$ cat src/rtl/spawn_scheduler.sv
// -----------------------------------------------------------------------------
// spawn_scheduler
//
// Schedules one barrier plus an optional coin onto three lanes. It also counts
// down the remaining run distance and flags the end of a run.
//
// Flow: IDLE -> GAP (wait SPAWN_GAP frame ticks) -> SPAWN (pick lanes, one
// cycle) -> ACTIVE (wait until both objects are done) -> GAP ... and DONE once
// the distance runs out or lives are exhausted. Dropping i_run returns to IDLE
// from any state.
//
// Lane encoding: 00 none, 01 left, 10 mid, 11 right.
//
// Optional feature macro: SPAWN_FIXED_PATTERN_EN
//   When it is defined, the barrier lane comes from a rotating 01/10/11 counter
//   and the coin takes the following lane. The LFSR keeps running but does not
//   drive the lanes.
//
// Ports:
//   i_clk                  system clock
//   i_rst_n                synchronous active-low reset
//   i_frame_tick           one-cycle pulse per frame refresh
//   i_run                  game is in PLAY
//   i_zero_lives           lives exhausted
//   i_coin_done            coin left the screen or was collected
//   i_barrier_done         barrier left the screen
//   o_active_coin[1:0]     registered coin lane
//   o_active_barrier[1:0]  registered barrier lane
//   o_remaining_distance   registered metres left
//   o_finish               registered run-complete flag
// -----------------------------------------------------------------------------
module spawn_scheduler #(
    parameter logic [11:0] DIST_INIT        = 12'd999,
    parameter int          FRAMES_PER_METER = 8,
    parameter int          SPAWN_GAP        = 30,
    parameter logic [15:0] LFSR_SEED        = 16'hACE1
) (
    input  logic        i_clk,
    input  logic        i_rst_n,
    input  logic        i_frame_tick,
    input  logic        i_run,
    input  logic        i_zero_lives,
    input  logic        i_coin_done,
    input  logic        i_barrier_done,
    output logic [1:0]  o_active_coin,
    output logic [1:0]  o_active_barrier,
    output logic [11:0] o_remaining_distance,
    output logic        o_finish
);

    localparam int FW = (FRAMES_PER_METER > 1) ? $clog2(FRAMES_PER_METER) : 1;
    localparam int GW = (SPAWN_GAP > 0) ? $clog2(SPAWN_GAP + 1) : 1;

    localparam logic [FW-1:0] FRAME_LAST = FW'(FRAMES_PER_METER - 1);
    localparam logic [GW-1:0] GAP_LOAD   = GW'(SPAWN_GAP);
    localparam logic [15:0]   LFSR_MASK  = 16'hB400;
    // An all-zero LFSR would lock up, so a zero seed falls back to 1.
    localparam logic [15:0]   SEED       = (LFSR_SEED == 16'h0000) ? 16'h0001 : LFSR_SEED;

    localparam logic [1:0] LANE_NONE  = 2'b00;
    localparam logic [1:0] LANE_LEFT  = 2'b01;
    localparam logic [1:0] LANE_MID   = 2'b10;
    localparam logic [1:0] LANE_RIGHT = 2'b11;

    typedef enum logic [2:0] {
        IDLE,
        GAP,
        SPAWN,
        ACTIVE,
        DONE
    } state_t;

    state_t        state, next_state;
    logic [GW-1:0] gap_cnt, next_gap;
    logic [FW-1:0] frame_cnt, next_frame;
    logic [11:0]   distance, next_dist;
    logic [1:0]    coin_q, next_coin;
    logic [1:0]    barrier_q, next_barrier;
    logic          finish_q, next_finish;
    logic [15:0]   lfsr, lfsr_next;
    logic [1:0]    spawn_barrier, spawn_coin;
    logic          running;
    logic          meter_wrap;
    logic          finish_cond;

    // Galois right-shift form: feedback is folded in wherever the mask has a 1.
    assign lfsr_next = {1'b0, lfsr[15:1]} ^ (lfsr[0] ? LFSR_MASK : 16'h0000);

    assign running     = (state == GAP) || (state == SPAWN) || (state == ACTIVE);
    assign meter_wrap  = i_frame_tick && (frame_cnt == FRAME_LAST);
    // Running out of distance and losing the last life can both happen in one
    // cycle. They feed a single condition, so DONE is entered once.
    assign finish_cond = running && ((meter_wrap && (distance == 12'd1)) || i_zero_lives);

`ifdef SPAWN_FIXED_PATTERN_EN
    logic [1:0] rot_q;
    logic       spawn_taken;

    function automatic logic [1:0] lane_succ(input logic [1:0] lane);
        return (lane == LANE_RIGHT) ? LANE_LEFT : lane + 2'd1;
    endfunction

    assign spawn_barrier = rot_q;
    assign spawn_coin    = lane_succ(rot_q);
    assign spawn_taken   = i_run && !finish_cond && (state == SPAWN);

    always_ff @(posedge i_clk) begin
        if (!i_rst_n) begin
            rot_q <= LANE_LEFT;
        end else if (spawn_taken) begin
            rot_q <= lane_succ(rot_q);
        end
    end
`else
    // Barrier must always occupy a lane. The coin is dropped rather than
    // stacked on top of the barrier.
    always_comb begin
        spawn_barrier = (lfsr[1:0] == LANE_NONE) ? LANE_MID : lfsr[1:0];
        spawn_coin    = (lfsr[3:2] == spawn_barrier) ? LANE_NONE : lfsr[3:2];
    end
`endif

    always_comb begin
        // NOTE: every signal driven here gets a default first, so no path can
        // leave one unassigned and infer a latch.
        next_state   = state;
        next_gap     = gap_cnt;
        next_frame   = frame_cnt;
        next_dist    = distance;
        next_coin    = coin_q;
        next_barrier = barrier_q;
        next_finish  = 1'b0;

        if (!i_run) begin
            next_state   = IDLE;
            next_coin    = LANE_NONE;
            next_barrier = LANE_NONE;
        end else begin
            if (running && i_frame_tick) begin
                if (meter_wrap) begin
                    next_frame = '0;
                    if (distance != 12'd0) begin
                        next_dist = distance - 12'd1;
                    end
                end else begin
                    next_frame = frame_cnt + FW'(1);
                end
            end

            if (finish_cond) begin
                next_state   = DONE;
                next_coin    = LANE_NONE;
                next_barrier = LANE_NONE;
                next_finish  = 1'b1;
            end else begin
                unique case (state)
                    IDLE: begin
                        next_state   = GAP;
                        next_dist    = DIST_INIT;
                        next_gap     = GAP_LOAD;
                        next_frame   = '0;
                        next_coin    = LANE_NONE;
                        next_barrier = LANE_NONE;
                    end
                    GAP: begin
                        if (i_frame_tick) begin
                            if (gap_cnt != '0) begin
                                next_gap = gap_cnt - GW'(1);
                            end
                            if (gap_cnt <= GW'(1)) begin
                                next_state = SPAWN;
                            end
                        end
                    end
                    SPAWN: begin
                        next_barrier = spawn_barrier;
                        next_coin    = spawn_coin;
                        next_state   = ACTIVE;
                    end
                    ACTIVE: begin
                        if (i_coin_done) begin
                            next_coin = LANE_NONE;
                        end
                        if (i_barrier_done) begin
                            next_barrier = LANE_NONE;
                        end
                        // Leave as soon as the last object clears. This avoids
                        // an idle cycle in ACTIVE with both lanes empty.
                        if ((next_coin == LANE_NONE) && (next_barrier == LANE_NONE)) begin
                            next_state = GAP;
                            next_gap   = GAP_LOAD;
                        end
                    end
                    DONE: begin
                        next_finish  = 1'b1;
                        next_coin    = LANE_NONE;
                        next_barrier = LANE_NONE;
                    end
                    default: begin
                        next_state = IDLE;
                    end
                endcase
            end
        end
    end

    always_ff @(posedge i_clk) begin
        if (!i_rst_n) begin
            // NOTE: state registers use non-blocking assignments so every
            // register samples the values from before this edge.
            state     <= IDLE;
            gap_cnt   <= '0;
            frame_cnt <= '0;
            distance  <= DIST_INIT;
            coin_q    <= LANE_NONE;
            barrier_q <= LANE_NONE;
            finish_q  <= 1'b0;
            lfsr      <= SEED;
        end else begin
            state     <= next_state;
            gap_cnt   <= next_gap;
            frame_cnt <= next_frame;
            distance  <= next_dist;
            coin_q    <= next_coin;
            barrier_q <= next_barrier;
            finish_q  <= next_finish;
            lfsr      <= lfsr_next;
        end
    end

    assign o_active_coin        = coin_q;
    assign o_active_barrier     = barrier_q;
    assign o_remaining_distance = distance;
    assign o_finish             = finish_q;

endmodule

$ cat config.mk
export PLATFORM = ihp-sg13g2
export DESIGN_NAME = spawn_scheduler
export DESIGN_NICKNAME = d
export VERILOG_FILES = /design/src/rtl/spawn_scheduler.sv
export SDC_FILE = /design/constraint.sdc
export NUM_CORES = 1
export LEC_CHECK = 0
export ABC_AREA = 1
export BUFFER_PORTS_ARGS = -buffer_cell sg13g2_buf_2
export CAP_MARGIN = 20
export CELL_PAD_IN_SITES_DETAIL_PLACEMENT = 1
export CELL_PAD_IN_SITES_GLOBAL_PLACEMENT = 1
export CORE_UTILIZATION = 49
export CTS_CLUSTER_DIAMETER = 120
export DETAILED_ROUTE_END_ITERATION = 6
export PLACE_DENSITY_LB_ADDON = 0.2
export SLEW_MARGIN = 10
export SYNTH_ARGS = -nofsm -noshare
export SYNTH_HDL_FRONTEND = slang
export SYNTH_SLANG_ARGS = --single-unit
$ cat constraint.sdc
create_clock -name i_clk -period 1.55 [get_ports i_clk]
set_input_delay 0.2325 -clock i_clk [delete_from_list [all_inputs] [get_ports i_clk]]
set_output_delay 0.2325 -clock i_clk [all_outputs]
set_load 0.02 [all_outputs]
==> impl_metrics.env, run 1 <==
export IMPL_netlist_instances=290
export IMPL_start_util_pct=50.24
export IMPL_grt_usage_pct=7.245
export IMPL_post_cts_setup_buffer_count=0
export IMPL_row_count=24
export IMPL_cp_slowest_stage_delay_ns=0.22
export IMPL_grt_pass1_vias=2149
export IMPL_tap_cells=0
export IMPL_fmax_mhz=798.0
export IMPL_antenna_cells=0
export IMPL_final_cell_area_um2=4888
export IMPL_die_area_um2=16280
export IMPL_hold_buffers=0
export IMPL_antenna_found_initial=0
export IMPL_ctsHtreeMaxLevel=3
export IMPL_core_area_um2=8361
export IMPL_dpl_hpwl_mm=6.033
export IMPL_portBuffers=23
export IMPL_num_vias=1970
export IMPL_post_cts_resize_count=0
export IMPL_path_depth=10
export IMPL_clockBufferDepth=2
export IMPL_cts_root_buffer="buf_4"
export IMPL_r2r_cells=10
export IMPL_yosysTopAreaCell="dfrbpq_1"
export IMPL_power_per_cell_area_nw_per_um2=452.4
export IMPL_crit_path_frequent_cell="nand2_2"
export IMPL_avgRoutedWirePerCell_um=21.21
export IMPL_clock_sinks=44
export IMPL_maxSlewViolCount=0
export IMPL_fin_ws_ns=0.2969
export IMPL_totalWireLength_mm=7.869
export IMPL_drc=0
export IMPL_cts_buffers_inserted=9
export IMPL_cp_required_ns=1.65
export IMPL_die_h_um=127.6
export IMPL_synth_area_leaders="dfrbpq_1 (51%), nand2_1 (9.2%), a21oi_1 (6.0%)"
export IMPL_relSlewSlack_pct=85.65
export IMPL_post_dp_cell_area_um2=4736
export IMPL_finalSetupTns_ns=0
export IMPL_drv_fanout=0
export IMPL_place_gp_congestion=0.4574
export IMPL_drtPass1Iterations=4
export IMPL_yosysWarnings=1
export IMPL_drtIter0Drc=121
export IMPL_nets=376
export IMPL_arrival_ns=1.36
export IMPL_cap_violations=0
export IMPL_syn_area_per_cell_um2=14.48
export IMPL_ys_types=25
export IMPL_fp_dieW_um=127.6
export IMPL_yosysSeqAreaShare_pct=51.32
export IMPL_crit_path_cell_trace="nor2_2 -> nand2_2 -> nor2_2 -> nand3_1 -> nand2_1 -> nand2_2 -> buf_1 -> nand2_2 -> nand2_1 -> a21oi_1"
export IMPL_finalSetupViolations=0
export IMPL_ios=24
export IMPL_final_common_cell="nand2_1"
export IMPL_cts_tree="built"
export IMPL_whs_ns=0.2012
export IMPL_worstMarginPinSlew_ns=0.3598
export IMPL_drt_antenna_violating_nets=0
export IMPL_fillers=626
export IMPL_final_layout_size_suffix_gt1_share_pct=15.63
export IMPL_finalHoldViolCount=0
export IMPL_cp_max_fo=7
export IMPL_grt_max_degree=9
export IMPL_grt_overflow_total=0
export IMPL_syn2layout_area_growth_pct=16.37
export IMPL_critical_path_class="flop to flop"
export IMPL_fin_crit_sh_pct=80.84
export IMPL_post_route_min_period_ns=1.253
export IMPL_leakagePower_nw=190.7
export IMPL_vdd_drop_max_mv=4.364
export IMPL_preCtsSetupSlack_ns=0.3377
export IMPL_worst_path_buf_inv=1
export IMPL_syn_cell_area_um2=4200
export IMPL_grt_setup_unrepaired="no"
export IMPL_path_delay_family="simple AND/OR/NAND/NOR gates"
export IMPL_viasPerCell=5.310
export IMPL_clkTransAtPathRegs_ns=0.05
export IMPL_crit_path_start_kind="flop"
export IMPL_grt_pass1_wl_mm=13.11
export IMPL_hold_path_class="input pin to flop"
export IMPL_clkLatencyLatePin_ns=0.23
export IMPL_fin_worst_skew_ns=0.007068
export IMPL_status="finished clean"
export IMPL_worstSetupEndpointType="flop"
export IMPL_crit_path_top_delay_cell="dfrbpq_1"
export IMPL_final_cell_mix="nand2_1 (53), dfrbpq_1 (44), tiehi (44)"
export IMPL_holdPathStages=3
export IMPL_synth_top_area_share_pct=51.32
export IMPL_ys_seq_elements=44
## power breakdown
part | internal (W) | total [W] | switching (W)
logic | 0.0000538 | 0.000161 | 0.000107
registers | 0.00154 | 0.00157 | 0.0000241
clock network | 0.000221 | 0.000486 | 0.000264
total | 0.00182 | 0.00221 | 0.000395
## state kept, by name, summed over array words and instances (netlist names)
register and flops:
state 3, o_active_coin 2, frame_cnt 3, o_active_barrier 2, o_finish 1, gap_cnt 5, o_remaining_distance 12, lfsr 16
## through the flow
step                      instances  total power, W  util [%]
after global routing            371        0.002300     58.46
after global placement          358        0.001732     56.64
after CTS                       371        0.002227     58.46
after detailed placement        358        0.001741     56.64
after floorplan                 333        0.001691         -
final                           371        0.002212     58.46
## Yosys cell counts
library cell	number
nor2_2	11
nor3_1	6
dfrbpq_1	44
a22oi_1	2
inv_2	3
nand3_1	23
nor2b_1	7
nand2_1	53
nand2_2	7
a21oi_1	28
tiehi	1
buf_1	4
nor2_1	22
o21ai_1	16
a221oi_1	1
nand2b_2	2
xor2_1	1
inv_1	37
nor3_2	2
nand2b_1	8
nand4_1	3
inv_4	1
and2_1	4
nand3b_1	2
xnor2_1	2
## per-layer routing
layer   up-vias  wire, um  share of wire (%)  global-route usage (%)
Metal3       26      3184                 40                   10.30
Metal2      866      4492                 57                   19.85
Metal4        0       191                2.4                       0
Metal1     1078         -                  -                       -
Metal5        -         0                  0                       0
## final cells by class
class / count / area [um^2] / share of cell area [%]
Tie cell: 44 / 319.3 / 6.533
Clock buffer: 9 / 130.6 / 2.673
Timing Repair Buffer: 29 / 252.2 / 5.160
Clock inverter: 4 / 21.77 / 0.4454
Multi-Input combinational cell: 200 / 1774 / 36.30
Sequential cell: 44 / 2156 / 44.10
Inverter: 41 / 234.1 / 4.788
## worst paths after layout
kind,startpoint,to,slack (ns)
worst max-delay path,o_remaining_distance[8],gap_cnt[1],0.30
worst min-delay path,i_rst_n,state[2],0.20
worst max register to register,o_remaining_distance[8],gap_cnt[1],0.30
worst min register to register,lfsr[5],lfsr[4],0.26
## worst register-to-register path: stages (launching register included)
cell      delay [ns]
dfrbpq_1        0.22
nor2_2          0.15
nand2_2         0.07
nor2_2          0.09
nand3_1         0.08
nand2_1         0.06
nand2_2         0.06
buf_1           0.16
nand2_2         0.09
nand2_1         0.07
a21oi_1         0.08
## kinds of logic after synthesis
kind of cell | count (synthesis) | share of synthesized area, %
AND/OR/NAND/NOR | 150 | 30.84
AO/OA/AOI/OAI | 47 | 10.37
buffers and inverters | 45 | 6.264
flip-flops | 44 | 51.32
XOR/XNOR | 3 | 1.037
other | 1 | 0.1728
Power figures use the tool's default switching activity.
==> inputs of run 2 (changes only) <==
--- a/config.mk
+++ b/config.mk
@@ -10,7 +10,7 @@
 export CAP_MARGIN = 20
 export CELL_PAD_IN_SITES_DETAIL_PLACEMENT = 1
 export CELL_PAD_IN_SITES_GLOBAL_PLACEMENT = 1
-export CORE_UTILIZATION = 49
+export CORE_UTILIZATION = 41
 export CTS_CLUSTER_DIAMETER = 120
 export DETAILED_ROUTE_END_ITERATION = 6
 export PLACE_DENSITY_LB_ADDON = 0.2
==> constraint.sdc (replaced) <==
create_clock -name i_clk -period 1.05 [get_ports i_clk]
set_input_delay 0.1575 -clock i_clk [delete_from_list [all_inputs] [get_ports i_clk]]
set_output_delay 0.1575 -clock i_clk [all_outputs]
set_load 0.02 [all_outputs]
==> run 2 against run 1 <==
Compared with the run above:
- the flow now finishes with violations (setup timing)
- design area rose by 9.6%
- via count rose by 7.1%
- worst hold slack got worse by 0.076 ns
- sequential power rose by 47%
- combinational power rose by 73%
- clock power rose by 45%
- routed wire length rose by 8.5%
- die area rose by 14%
- count of clock-buffer cells in the layout did not move
- worst setup slack got worse by 0.33 ns
- register-to-register slack got worse by 0.33 ns
- global-route usage fell by 0.68 points
- largest power group unchanged
- highest routed layer unchanged
==> impl_metrics.env, run 2 (synthesis gave the netlist of run 1 again) <==
export IMPL_ctsHtreeMaxLevel=3
export IMPL_antenna_found_initial=0
export IMPL_antenna_cells=0
export IMPL_crit_path_cell_trace="nor2_2 -> nand2_2 -> nor2_2 -> nand3_1 -> nand2_1 -> nand2_2 -> nand2_2 -> nand2_2 -> a21oi_1"
export IMPL_clockBufferDepth=2
export IMPL_cts_tree="built"
export IMPL_largest_reg_flops=16
export IMPL_maxSlewViolCount=0
export IMPL_totalWireLength_mm=8.535
export IMPL_combPwrFrac_pct=8.4
export IMPL_worstMarginPinSlew_ns=0.2216
export IMPL_cap_violations=0
export IMPL_finalSetupViolations=5
export IMPL_max_flop_register="lfsr"
export IMPL_status="complete, but fails checks"
export IMPL_grt_setup_unrepaired="yes"
export IMPL_num_vias=2109
export IMPL_r2r_end="gap_cnt[3]"
export IMPL_internal_power_w=0.002709
export IMPL_arrival_ns=1.19
export IMPL_clock_sinks=44
export IMPL_finalHoldViolCount=0
export IMPL_fin_crit_sh_pct=103.4
export IMPL_drtIter0Drc=116
export IMPL_post_route_min_period_ns=1.086
export IMPL_cp_max_fo=5
export IMPL_post_dp_cell_area_um2=4952
export IMPL_fin_worst_skew_ns=0.007688
export IMPL_grt_pass1_wl_mm=13.28
export IMPL_crit_path_start_kind="flop"
export IMPL_ios=24
export IMPL_place_gp_congestion=0.4635
export IMPL_final_cell_area_um2=5358
export IMPL_vdd_drop_max_mv=3.494
export IMPL_cts_buffers_inserted=9
export IMPL_drtPass1Iterations=4
export IMPL_portBuffers=23
export IMPL_hold_path_class="input pin to flop"
export IMPL_relSlewSlack_pct=91.16
export IMPL_clkLatencyLatePin_ns=0.23
export IMPL_grt_pass1_vias=2220
export IMPL_cp_slowest_stage_delay_ns=0.19
export IMPL_core_area_um2=9907
export IMPL_clkTransAtPathRegs_ns=0.05
export IMPL_final_cell_mix="tiehi (44), buf_1 (44), nand2_1 (42)"
export IMPL_critPathCapture="gap_cnt[3]"
export IMPL_dpl_hpwl_mm=6.352
export IMPL_reg2reg_from="o_remaining_distance[9]"
export IMPL_critical_path_class="flop to flop"
export IMPL_p_seq_share_pct=70.1
export IMPL_cp_required_ns=1.16
export IMPL_whs_ns=0.1248
export IMPL_crit_path_top_delay_cell="dfrbpq_2"
export IMPL_start_util_pct=42.40
export IMPL_p_sw_w=0.0005873
export IMPL_fmax_mhz=921.1
export IMPL_fin_ws_ns=-0.03571
export IMPL_avgRoutedWirePerCell_um=20.47
export IMPL_r2r_slack_ns=-0.04
export IMPL_grt_overflow_total=0
export IMPL_nets=422
export IMPL_swShare_pct=17.82
export IMPL_syn2layout_area_growth_pct=27.56
export IMPL_die_h_um=136.2
export IMPL_crit_path_frequent_cell="nand2_2"
export IMPL_grt_usage_pct=6.565
export IMPL_grt_max_degree=9
export IMPL_hold_buffers=0
export IMPL_finalSetupTns_ns=-0.1297
export IMPL_leakagePower_nw=258.3
export IMPL_cts_root_buffer="buf_4"
export IMPL_drt_antenna_violating_nets=0
export IMPL_final_layout_size_suffix_gt1_share_pct=23.98
export IMPL_drc=0
export IMPL_pwr_share_clk_pct=21.4
export IMPL_fp_dieW_um=136.2
export IMPL_row_count=26
export IMPL_r2r_cells=9
export IMPL_worstSetupEndpointType="flop"
export IMPL_power_per_cell_area_nw_per_um2=615.3
export IMPL_die_area_um2=18550
export IMPL_viasPerCell=5.058
export IMPL_tap_cells=0
export IMPL_timing_critical_path_from="o_remaining_distance[9]"
export IMPL_fillers=739
export IMPL_drv_fanout=0
export IMPL_failed_checks="setup timing"
run 2: cell types whose count changed in the layout (fill, tap and decap cells not counted), sizes merged:
| cell | previous run | this run |
|---|---|---|
| buf | 38 | 84 |
run 2: critical path: cells and delay by family, from the launching register on:
family,cells,cell delay [ns]
AOI/OAI and AO/OA,1,0.07
DFF,1,0.19
and+or+nand+nor,8,0.69
run 2: final cells by class:
type | instances | area, um^2 | share of cell area [%]
Clock inverter | 4 | 21.77 | 0.4064
Sequential cell | 44 | 2175 | 40.60
Inverter | 41 | 241.3 | 4.504
Tie cell | 44 | 319.3 | 5.960
Multi-Input combinational cell | 200 | 1849 | 34.51
Timing Repair Buffer | 75 | 620.5 | 11.58
Clock buffer | 9 | 130.6 | 2.438
run 2: worst min-delay path by stage:
| stage | start | end | slack [ns] | cells after the start |
|---|---|---|---|---|
| 4_1_cts | i_rst_n | lfsr[14] | 0.12 | 3 |
| 6_report | i_rst_n | lfsr[14] | 0.12 | 3 |
| 3_5_place_dp | lfsr[4] | lfsr[3] | 0.25 | 2 |
| 2_1_floorplan | lfsr[15] | lfsr[14] | 0.24 | 2 |
| 5_1_grt | i_rst_n | lfsr[14] | 0.11 | 3 |
| 3_3_place_gp | lfsr[5] | lfsr[4] | 0.25 | 2 |
run 2: power groups by stage:
| stage | registers [W] | clock network [W] | logic [W] |
|---|---|---|---|
| 2_1_floorplan | 0.00233 | 0 | 0.000166 |
| 3_5_place_dp | 0.00233 | 0 | 0.000251 |
| 3_3_place_gp | 0.00233 | 0 | 0.000245 |
| 5_1_grt | 0.00231 | 0.000811 | 0.000315 |
| 4_1_cts | 0.00231 | 0.000733 | 0.000257 |
| 6_report | 0.00231 | 0.000706 | 0.000279 |
run 2: metrics by stage:
| stage | total power [W] | util [%] | setup slack, ns | cells |
|---|---|---|---|---|
| 6_report | 0.003297 | 54.08 | -0.03571 | 417 |
| 3_3_place_gp | 0.002576 | 49.98 | -0.04111 | 386 |
| 4_1_cts | 0.003298 | 52.16 | -0.001784 | 405 |
| 5_1_grt | 0.003440 | 54.08 | -0.1523 | 417 |
| 2_1_floorplan | 0.002496 | - | 0.06405 | 333 |
| 3_5_place_dp | 0.002584 | 49.98 | -0.07548 | 386 |
run 2: routing by layer:
| metal | wire length, um | up-vias | global-route usage, % |
|---|---|---|---|
| Metal1 | - | 1170 | - |
| Metal2 | 5099 | 925 | 17.36 |
| Metal3 | 3366 | 14 | 9.791 |
| Metal4 | 68 | 0 | 0 |
| Metal5 | 0 | - | 0 |
run 2: timing repair:
item,in CTS,in global routing
setup buffers,6,12
endpoints found under the setup margin,13,27
resized for setup,8,29
pin swaps,7,19
==> inputs of run 3 (changes only) <==
--- a/config.mk
+++ b/config.mk
@@ -10,6 +10,7 @@
 export CAP_MARGIN = 20
 export CELL_PAD_IN_SITES_DETAIL_PLACEMENT = 1
 export CELL_PAD_IN_SITES_GLOBAL_PLACEMENT = 1
+export CORE_ASPECT_RATIO = 0.5
 export CORE_UTILIZATION = 41
 export CTS_CLUSTER_DIAMETER = 120
 export DETAILED_ROUTE_END_ITERATION = 6
==> run 3 against run 2 <==
Compared with the run above:
- the run still ends with setup timing unresolved
- via count up 5.4%
- die area grew 2.3%
- non-clock buffer count is 8 higher
- register-to-register slack lost 0.03 ns
- combinational power increased by 9.7%
- routed wire length increased by 9.9%
- cell count grew 1.9%
- flip-flop and latch count did not move
- critical path depth did not move
- worst setup slack lost 0.032 ns
- design area is 4.6% higher
- sequential power hardly changed
- critical path type unchanged
==> impl_metrics.env, run 3 (synthesis gave the netlist of run 1 again) <==
export IMPL_grt_pass1_wl_mm=14.21
export IMPL_finalSetupTns_ns=-0.2845
export IMPL_row_count=18
export IMPL_grt_use_metal2_pct=17.08
export IMPL_wl_metal2_mm=5.312
export IMPL_cp_required_ns=1.09
export IMPL_status="complete, but fails checks"
export IMPL_nets=430
export IMPL_fin_crit_sh_pct=106.5
export IMPL_grt_overflow_total=0
export IMPL_crit_path_start_kind="flop"
export IMPL_relSlewSlack_pct=89.71
export IMPL_die_h_um=106.6
export IMPL_drc=0
export IMPL_cp_max_fo=5
export IMPL_avgRoutedWirePerCell_um=22.06
export IMPL_arrival_ns=1.16
export IMPL_wl_metal4_um=230
export IMPL_antenna_cells=0
export IMPL_crit_path_cell_trace="nor2_1 -> nand2_1 -> nor2b_2 -> nand3_1 -> nand2_1 -> nand2_2 -> nand2_2 -> nand2_2 -> a21oi_2"
export IMPL_fillers=706
export IMPL_gr_usage_metal3_pct=10.21
export IMPL_start_util_pct=43.30
export IMPL_power_per_cell_area_nw_per_um2=661.4
export IMPL_cts_tree="built"
export IMPL_route_metal3_wl_mm=3.833
export IMPL_crit_path_top_delay_cell="dfrbpq_1"
export IMPL_clock_sinks=44
export IMPL_placed_cells=386
export IMPL_grt_busiest_layer="Metal2"
export IMPL_cts_root_buffer="buf_8"
export IMPL_viasPerCell=5.228
export IMPL_failed_checks="setup timing"
export IMPL_multiInputGateArea_um2=1934
export IMPL_core_area_um2=9700
export IMPL_cap_violations=0
export IMPL_grt_usage_pct=6.600
export IMPL_critical_path_class="flop to flop"
export IMPL_grt_pass1_vias=2336
export IMPL_syn2layout_area_growth_pct=33.43
export IMPL_fmax_mhz=894.5
export IMPL_crit_path_frequent_cell="nand2_2"
export IMPL_tap_cells=0
export IMPL_fin_worst_skew_ns=0.002229
export IMPL_max_flop_register="lfsr"
export IMPL_leakagePower_nw=236.0
export IMPL_clockBufferDepth=2
export IMPL_cp_slowest_stage_delay_ns=0.17
export IMPL_ios=24
export IMPL_totalWireLength_mm=9.376
export IMPL_worstMarginPinSlew_ns=0.2580
export IMPL_drtPass1Iterations=4
export IMPL_clkLatencyLatePin_ns=0.17
export IMPL_grt_setup_unrepaired="yes"
export IMPL_num_vias=2222
export IMPL_worstSetupEndpointType="flop"
export IMPL_post_route_min_period_ns=1.118
export IMPL_hold_path_class="input pin to flop"
export IMPL_hold_buffers=0
export IMPL_drt_antenna_violating_nets=0
export IMPL_cts_buffers_inserted=9
export IMPL_final_cell_mix="buf_1 (50), tiehi (44), nand2_1 (40)"
export IMPL_ctsHtreeMaxLevel=3
export IMPL_fp_dieW_um=178.1
export IMPL_drtIter0Drc=88
export IMPL_grt_max_degree=9
export IMPL_final_layout_size_suffix_gt1_share_pct=29.41
export IMPL_clkTransAtPathRegs_ns=0.03
export IMPL_largest_reg_flops=16
export IMPL_finalSetupViolations=16
export IMPL_metal4_usage_pct=0
export IMPL_dpl_hpwl_mm=6.683
export IMPL_preCtsSetupSlack_ns=-0.05757
export IMPL_finalHoldViolCount=0
export IMPL_place_gp_congestion=0.4860
export IMPL_drv_fanout=0
export IMPL_final_common_cell="buf_1"
export IMPL_total_power_w=0.003707
export IMPL_fin_ws_ns=-0.06790
export IMPL_portBuffers=23
export IMPL_maxSlewViolCount=0
export IMPL_ff_latch_area_um2=2181
export IMPL_die_area_um2=18980
export IMPL_antenna_found_initial=0
export IMPL_vdd_drop_max_mv=14.81
export IMPL_fin_cells=425
==> run 3: report_power, final <==
part           total, W  internal (W)  switching [W]
sequential      0.00232       0.00229      0.0000334
clock           0.00108      0.000641       0.000436
combinational  0.000306      0.000111       0.000195
total           0.00371       0.00304       0.000664
==> run 3: repair_timing <==
action	in CTS	in global routing
endpoints found under the setup margin	14	26
gates resized for setup	14	52
pin swaps	9	36
setup buffers	8	19
==> run 3: per-layer routing <==
| metal | up-vias | part of all wire, % |
|---|---|---|
| Metal5 | - | 0 |
| Metal4 | 0 | 2.5 |
| Metal3 | 48 | 41 |
| Metal2 | 985 | 57 |
| Metal1 | 1189 | - |
==> run 3: layout make-up <==
type | count | area share, %
sequential | 44 | 38.91
multi-input combinational | 200 | 34.51
tie | 44 | 5.698
clock inverter | 4 | 0.3885
inverter | 41 | 4.629
timing repair buffer | 83 | 12.08
clock buffer | 9 | 3.788
==> run 3: final timing paths <==
check,start,slack [ns],endpoint,depth (start not counted)
setup / recovery,o_remaining_distance[3],-0.07,gap_cnt[0],9
setup reg to reg,o_remaining_distance[3],-0.07,gap_cnt[0],9
hold reg to reg,lfsr[4],0.26,lfsr[3],2
hold / removal,i_rst_n,0.17,o_remaining_distance[11],3
==> run 3: stage by stage <==
stage / area (um^2) / hold slack [ns] / utilization, %
floorplan: 4512 / 0.2412 / -
global placement: 4944 / 0.2480 / 50.97
detailed placement: 4944 / 0.2606 / 50.97
CTS: 5274 / 0.1678 / 54.38
global route: 5605 / 0.1844 / 57.78
finish: 5605 / 0.1718 / 57.78
==> run 3: worst max-delay path, delay by kind of cell, from the launching register on <==
kind / cells / cell delay (ns)
compound gates: 1 / 0.09
simple gates: 8 / 0.72
flops: 1 / 0.17
